--- config.mk ---
export PLATFORM = ihp-sg13g2
export DESIGN_NAME = rc_cv_network_mux
export DESIGN_NICKNAME = d
export VERILOG_FILES = /design/src/rtl/rc_cv_network_mux.sv
export SDC_FILE = /design/constraint.sdc
export NUM_CORES = 2
export LEC_CHECK = 0
export BUFFER_PORTS_ARGS = -buffer_cell sg13g2_buf_4
export CAP_MARGIN = 5
export CORE_MARGIN = 22
export CORE_UTILIZATION = 45
export DETAILED_ROUTE_END_ITERATION = 7
export GPL_TIMING_DRIVEN = 0
export HOLD_SLACK_MARGIN = 0.05
export PLACE_DENSITY = 0.6
export SYNTH_ARGS = -nofsm -noshare
export SYNTH_HDL_FRONTEND = slang
export SYNTH_SLANG_ARGS = --single-unit
--- constraint.sdc ---
create_clock -name clk -period 7.4 [get_ports clk]
set_clock_uncertainty 0.2 [all_clocks]
set_input_delay 2.22 -clock clk [delete_from_list [all_inputs] [get_ports clk]]
set_output_delay 2.22 -clock clk [all_outputs]
set_load 0.005 [all_outputs]
--- src/rtl/rc_cv_network_mux.sv ---
// Time-multiplexed N-channel first-order RC node solver with one shared multiplier.
// Define RC_CV_SATURATE_EN to clamp s' and v instead of two's-complement wrapping.
module rc_cv_network_mux #(
    parameter int CHANNELS = 4,
    parameter int W        = 16,
    parameter int HEAD     = 4
) (
    input  logic                          clk,
    input  logic                          I_RST,
    input  logic                          audio_clk_en,
    input  logic [CHANNELS*W-1:0]         in_a,
    input  logic [CHANNELS*W-1:0]         in_b,
    input  logic                          coef_we,
    input  logic [$clog2(CHANNELS)+3-1:0] coef_addr,
    input  logic [15:0]                   coef_data,
    output logic                          coef_ready,
    output logic [CHANNELS*W-1:0]         v_control,
    output logic                          out_valid,
    output logic                          busy,
    output logic                          overrun
);

    localparam int SW  = W + HEAD;
    localparam int ACW = SW + 18;
    localparam int PW  = SW + 16;
    localparam int CHW = (CHANNELS > 1) ? $clog2(CHANNELS) : 1;
    localparam int AW  = $clog2(CHANNELS) + 3;
    localparam logic [CHW-1:0] LAST_CH = CHW'(CHANNELS - 1);

    localparam logic signed [ACW-1:0] S_MAX = {{(ACW-SW+1){1'b0}}, {(SW-1){1'b1}}};
    localparam logic signed [ACW-1:0] S_MIN = ~S_MAX;
    localparam logic signed [PW-1:0]  V_MAX = {{(PW-W+1){1'b0}}, {(W-1){1'b1}}};
    localparam logic signed [PW-1:0]  V_MIN = ~V_MAX;

    typedef enum logic [1:0] {IDLE, MAC, OUT, DONE} state_t;

    state_t         state, state_nx;
    logic [CHW-1:0] ch, ch_nx;
    logic [1:0]     step, step_nx;

    logic signed [15:0]   coef_a  [CHANNELS];
    logic signed [15:0]   coef_b0 [CHANNELS];
    logic signed [15:0]   coef_b1 [CHANNELS];
    logic signed [15:0]   coef_c  [CHANNELS];
    logic signed [15:0]   coef_g  [CHANNELS];
    logic signed [SW-1:0] s_reg   [CHANNELS];
    logic signed [W-1:0]  snap_a  [CHANNELS];
    logic signed [W-1:0]  snap_b  [CHANNELS];
    logic signed [W-1:0]  stage   [CHANNELS];
    logic [CHANNELS*W-1:0] v_reg;
    logic signed [ACW-1:0] acc;
    logic                  ovr_reg;

    logic signed [15:0]    mul_coef;
    logic signed [SW-1:0]  mul_op;
    logic signed [PW-1:0]  prod;
    logic signed [ACW-1:0] s_shift;
    logic signed [SW-1:0]  s_new;
    logic signed [PW-1:0]  v_shift;
    logic signed [W-1:0]   v_new;
    logic [AW-1:0]         wr_ch;
    logic [2:0]            wr_sel;
    logic                  strobe_ok;

    assign wr_ch     = coef_addr >> 3;
    assign wr_sel    = coef_addr[2:0];
    assign strobe_ok = audio_clk_en && (state == IDLE);
    assign v_control = v_reg;
    assign overrun   = ovr_reg;

    // Operand selection for the shared multiplier: four MAC terms, then g*s' in OUT.
    always_comb begin
        mul_coef = '0;
        mul_op   = '0;
        if (state == MAC) begin
            case (step)
                2'd0: begin mul_coef = coef_a[ch];  mul_op = s_reg[ch];        end
                2'd1: begin mul_coef = coef_b0[ch]; mul_op = SW'(snap_a[ch]);  end
                2'd2: begin mul_coef = coef_b1[ch]; mul_op = SW'(snap_b[ch]);  end
                default: begin mul_coef = coef_c[ch]; mul_op[W-1] = 1'b1;     end
            endcase
        end else if (state == OUT) begin
            mul_coef = coef_g[ch];
            mul_op   = s_new;
        end
    end

    assign prod    = mul_coef * mul_op;
    assign s_shift = acc >>> 14;
    assign v_shift = prod >>> 14;

`ifdef RC_CV_SATURATE_EN
    always_comb begin
        if (s_shift > S_MAX)      s_new = SW'(S_MAX);
        else if (s_shift < S_MIN) s_new = SW'(S_MIN);
        else                      s_new = SW'(s_shift);
        if (v_shift > V_MAX)      v_new = W'(V_MAX);
        else if (v_shift < V_MIN) v_new = W'(V_MIN);
        else                      v_new = W'(v_shift);
    end
`else
    always_comb begin
        s_new = SW'(s_shift);
        v_new = W'(v_shift);
    end
`endif

    // Sweep sequencing: 4 MAC steps plus one OUT step per channel, then a single DONE cycle.
    always_comb begin
        state_nx   = state;
        ch_nx      = ch;
        step_nx    = step;
        busy       = (state != IDLE);
        coef_ready = (state == IDLE);
        out_valid  = (state == DONE);
        case (state)
            IDLE: if (audio_clk_en) begin
                state_nx = MAC;
                ch_nx    = '0;
                step_nx  = '0;
            end
            MAC: if (step == 2'd3) state_nx = OUT;
                 else              step_nx  = step + 2'd1;
            OUT: if (ch == LAST_CH) state_nx = DONE;
                 else begin
                     state_nx = MAC;
                     ch_nx    = ch + 1'b1;
                     step_nx  = '0;
                 end
            default: state_nx = IDLE;
        endcase
    end

    always_ff @(posedge clk) begin
        if (I_RST) begin
            state   <= IDLE;
            ch      <= '0;
            step    <= '0;
            acc     <= '0;
            ovr_reg <= 1'b0;
            v_reg   <= '0;
            for (int k = 0; k < CHANNELS; k++) begin
                coef_a[k]  <= 16'sd0;
                coef_b0[k] <= 16'sd16384;
                coef_b1[k] <= 16'sd0;
                coef_c[k]  <= 16'sd0;
                coef_g[k]  <= 16'sd16384;
                s_reg[k]   <= '0;
                snap_a[k]  <= '0;
                snap_b[k]  <= '0;
                stage[k]   <= '0;
            end
        end else begin
            state <= state_nx;
            ch    <= ch_nx;
            step  <= step_nx;
            if (audio_clk_en && state != IDLE)
                ovr_reg <= 1'b1;
            for (int k = 0; k < CHANNELS; k++) begin
                if (strobe_ok) begin
                    snap_a[k] <= in_a[k*W +: W];
                    snap_b[k] <= in_b[k*W +: W];
                end
                if (coef_we && state == IDLE && wr_ch == AW'(k)) begin
                    case (wr_sel)
                        3'd0: coef_a[k]  <= coef_data;
                        3'd1: coef_b0[k] <= coef_data;
                        3'd2: coef_b1[k] <= coef_data;
                        3'd3: coef_c[k]  <= coef_data;
                        3'd4: coef_g[k]  <= coef_data;
                        default: ;
                    endcase
                end
            end
            if (state == MAC)
                acc <= (step == 2'd0) ? ACW'(prod) : acc + ACW'(prod);
            if (state == OUT) begin
                s_reg[ch] <= s_new;
                stage[ch] <= v_new;
            end
            // Load all outputs together so they are visible during the DONE cycle.
            if (state == OUT && ch == LAST_CH) begin
                for (int k = 0; k < CHANNELS; k++)
                    v_reg[k*W +: W] <= (ch == CHW'(k)) ? v_new : stage[k];
            end
        end
    end

endmodule
==> results.md <==
* Number of core rows at 120
* Max-Slew Margin vs Limit at 0.614
* Antenna-violating nets left at 0
* Initial DRC Count at 4,654
* Initial Utilization at 0.453
* Wire per inst at 38.0 um
* Total negative slack at -10.84 ns
* GRT Util Overall at 0.159
* Maximum clock rate at 0.117 GHz
* CP Launch Type: register
* Initial antenna violation count at 3
* Xor-xnor portion of the synthesized cell area at 0.102
* Clock latency on the worst-skew pair at 0.36 ns
* Routability cong. at 0.534
* Mux contribution to synthesized area at 0.0746
* Final Instance Count excl. Fillers at 8,356
* Pwr/cell area at 79.1 nW/um^2
* Leak at 6400 nW
* Worst setup margin at -1.14 ns
* Reg clk slew, reported paths at 0.03 ns
* CTS buffer count at 103
* RSZ-0062 raised after global routing: true
* Layout area overhead at 22.3%
* Top cell by count, worst path: buf_1
* Final nets at 8,499
* Placed cells at 7,887
* Routed via count at 53,900
* Post-synthesis compound-gate area fraction at 0.163
* TAP cells at 0
* Slowest stage delay, CP at 0.39 ns
* Worst path top cell family by delay: buffers and inverters
* Synthesis-stage register bit count at 683
* Status: complete, but fails checks
* # setup viols final at 13
* Drt pass-1 iters at 6
* Top-level port count at 221
* Failing checks: fanout limit, setup timing
* Slowest-stage cell, CP: a221oi_1
* Simple-Gate Fraction of Synth Area at 0.214
* Final Max Tran Viols at 0
* Critical Path AT at 8.58 ns
* Worst setup EP type: register
* Minimum clock period at 8.54 ns
* Share of post-route cells with drive strength above 1 at 0.0974
* Bufs and invs on worst path at 32
* Avg Cell Area, Syn at 14.1 um^2
* Die Wd at 500 um
* CTS tree: built
* Drt via density at 6.45
* Design Power at 9.03 mW
* Clock sink count at 683
* Largest family of logic cells by synthesized area: simple AND/OR/NAND/NOR gates
* Register area share after synthesis at 0.358
* Largest register FFs at 80
* Max-cap violations at 0
* Dominant synthesized flop cell: dfrbpq_1
* Post-route DRC at 0
* Most used cells in the layout excluding fill and tap cells: nand2_1 (1,086), buf_1 (1,043), o21ai_1 (749)
* Largest net degree at the start of global routing at 17
* Mapped Area at 93,400 um^2
* CTS max path bufs at 3
* Vias in the first global route at 50,100
* # H-tree levels at 4
* WL final at 318,000 um
* PortBufs at 201
* Slew @ Worst Pin at 0.969 ns
* First-pass GRT wire length at 433,000 um
* Worst-path maximum fanout at 8
* Die height at 500 um
* Commonest non-fill, non-tap cell in the layout: nand2_1
* Crit share post-route at 1.15
* Endpoints failing hold at 0
* Max-fanout violation count at 1
* Path type of the worst setup path: reg -> reg
* Placeable Area at 206,000 um^2
* Die area at 250,000 um^2
* Synthesis Warnings at 1
* Post-detail-place hpwl at 261,000 um
* Syn Inst Count at 6,625
* Min-delay worst type: reg -> reg
* Yosys cell types at 40
* Clock tree root driver cell: buf_16
* Crit path required time at 7.44 ns
* GRT overflow at 0
* Worst ir drop on vdd at 5120 uV
## cells by family (layout without fill, tap and decap cells)
family / after synthesis / after routing
flops: 683 / 683
mux: 296 / 296
compound gates: 1531 / 1531
other cells: 1 / 684
simple gates: 2498 / 2498
xor+xnor: 659 / 659
buf+inv: 957 / 2005
## tightest hold or removal path, stage by stage, from the launching register on
cell,delay [ns]
dfrbpq_1,0.17
a21oi_1,0.04
nor2_1,0.03
## path summary, 6_finish.rpt
check | startpoint | to | slack (ns) | cells past startpoint
hold reg to reg | overrun | overrun | 0.08 | 2
setup reg to reg | step[1] | acc[30] | -1.14 | 72
hold / removal | overrun | overrun | 0.08 | 2
setup / recovery | step[1] | acc[30] | -1.14 | 72
## layer usage
layer	wire length, um	vias up	track usage
Metal3	126000	2918	0.230
Metal5	922	-	0.000634
Metal2	152000	25500	0.386
Metal4	38200	70	0.0375
Metal1	-	25400	-
## power by group
group          internal [mW]  switching (mW)
Clock                   2.23            1.20
Combinational          0.156           0.342
Sequential              5.07          0.0210
## repair_timing
action	in CTS	in global routing
resized for setup	235	126
pin swaps	109	164
endpoints found under the setup margin	87	26
hold buffers	0	0
setup buffers	272	115
## synth_stat cells (all sizes together) (80+ instances only)
cell       n  area, um^2
nor2     655        4780
mux2     216        3920
a21oi    358        3290
a21o     137        1740
o21ai    749        6790
inv      266        1470
mux4      80        3050
xor2     166        2410
buf      691        6740
xnor2    493        7160
and2     100         907
nand2b   121        1100
nand2   1100        7990
a22oi    215        2330
nor2b    115        1040
dfrbpq   683       33500
nand3    161        1460
## through the flow
step                setup slack, ns  area (um^2)  hold WS, ns   util
finish                        -1.14       114000       0.0822  0.553
global route                  -1.49       114000       0.0886  0.553
CTS                          -0.769       113000       0.0677  0.547
detailed placement            -5.49       104000       0.0786  0.504
global placement              -1.80       101000       0.0747  0.491
floorplan                     0.952        98400       0.0664      -
## area by class of cell
type / instances / area, um^2
sequential: 683 / 33500
timing repair buffer: 944 / 9960
buffer: 681 / 7090
antenna: 1 / 5.44
clock buffer: 114 / 5170
multi-input combinational: 4984 / 52100
tie: 683 / 4960
fill: 11700 / 92200
inverter: 266 / 1490
Note: power is estimated with default switching activity, not from simulation.
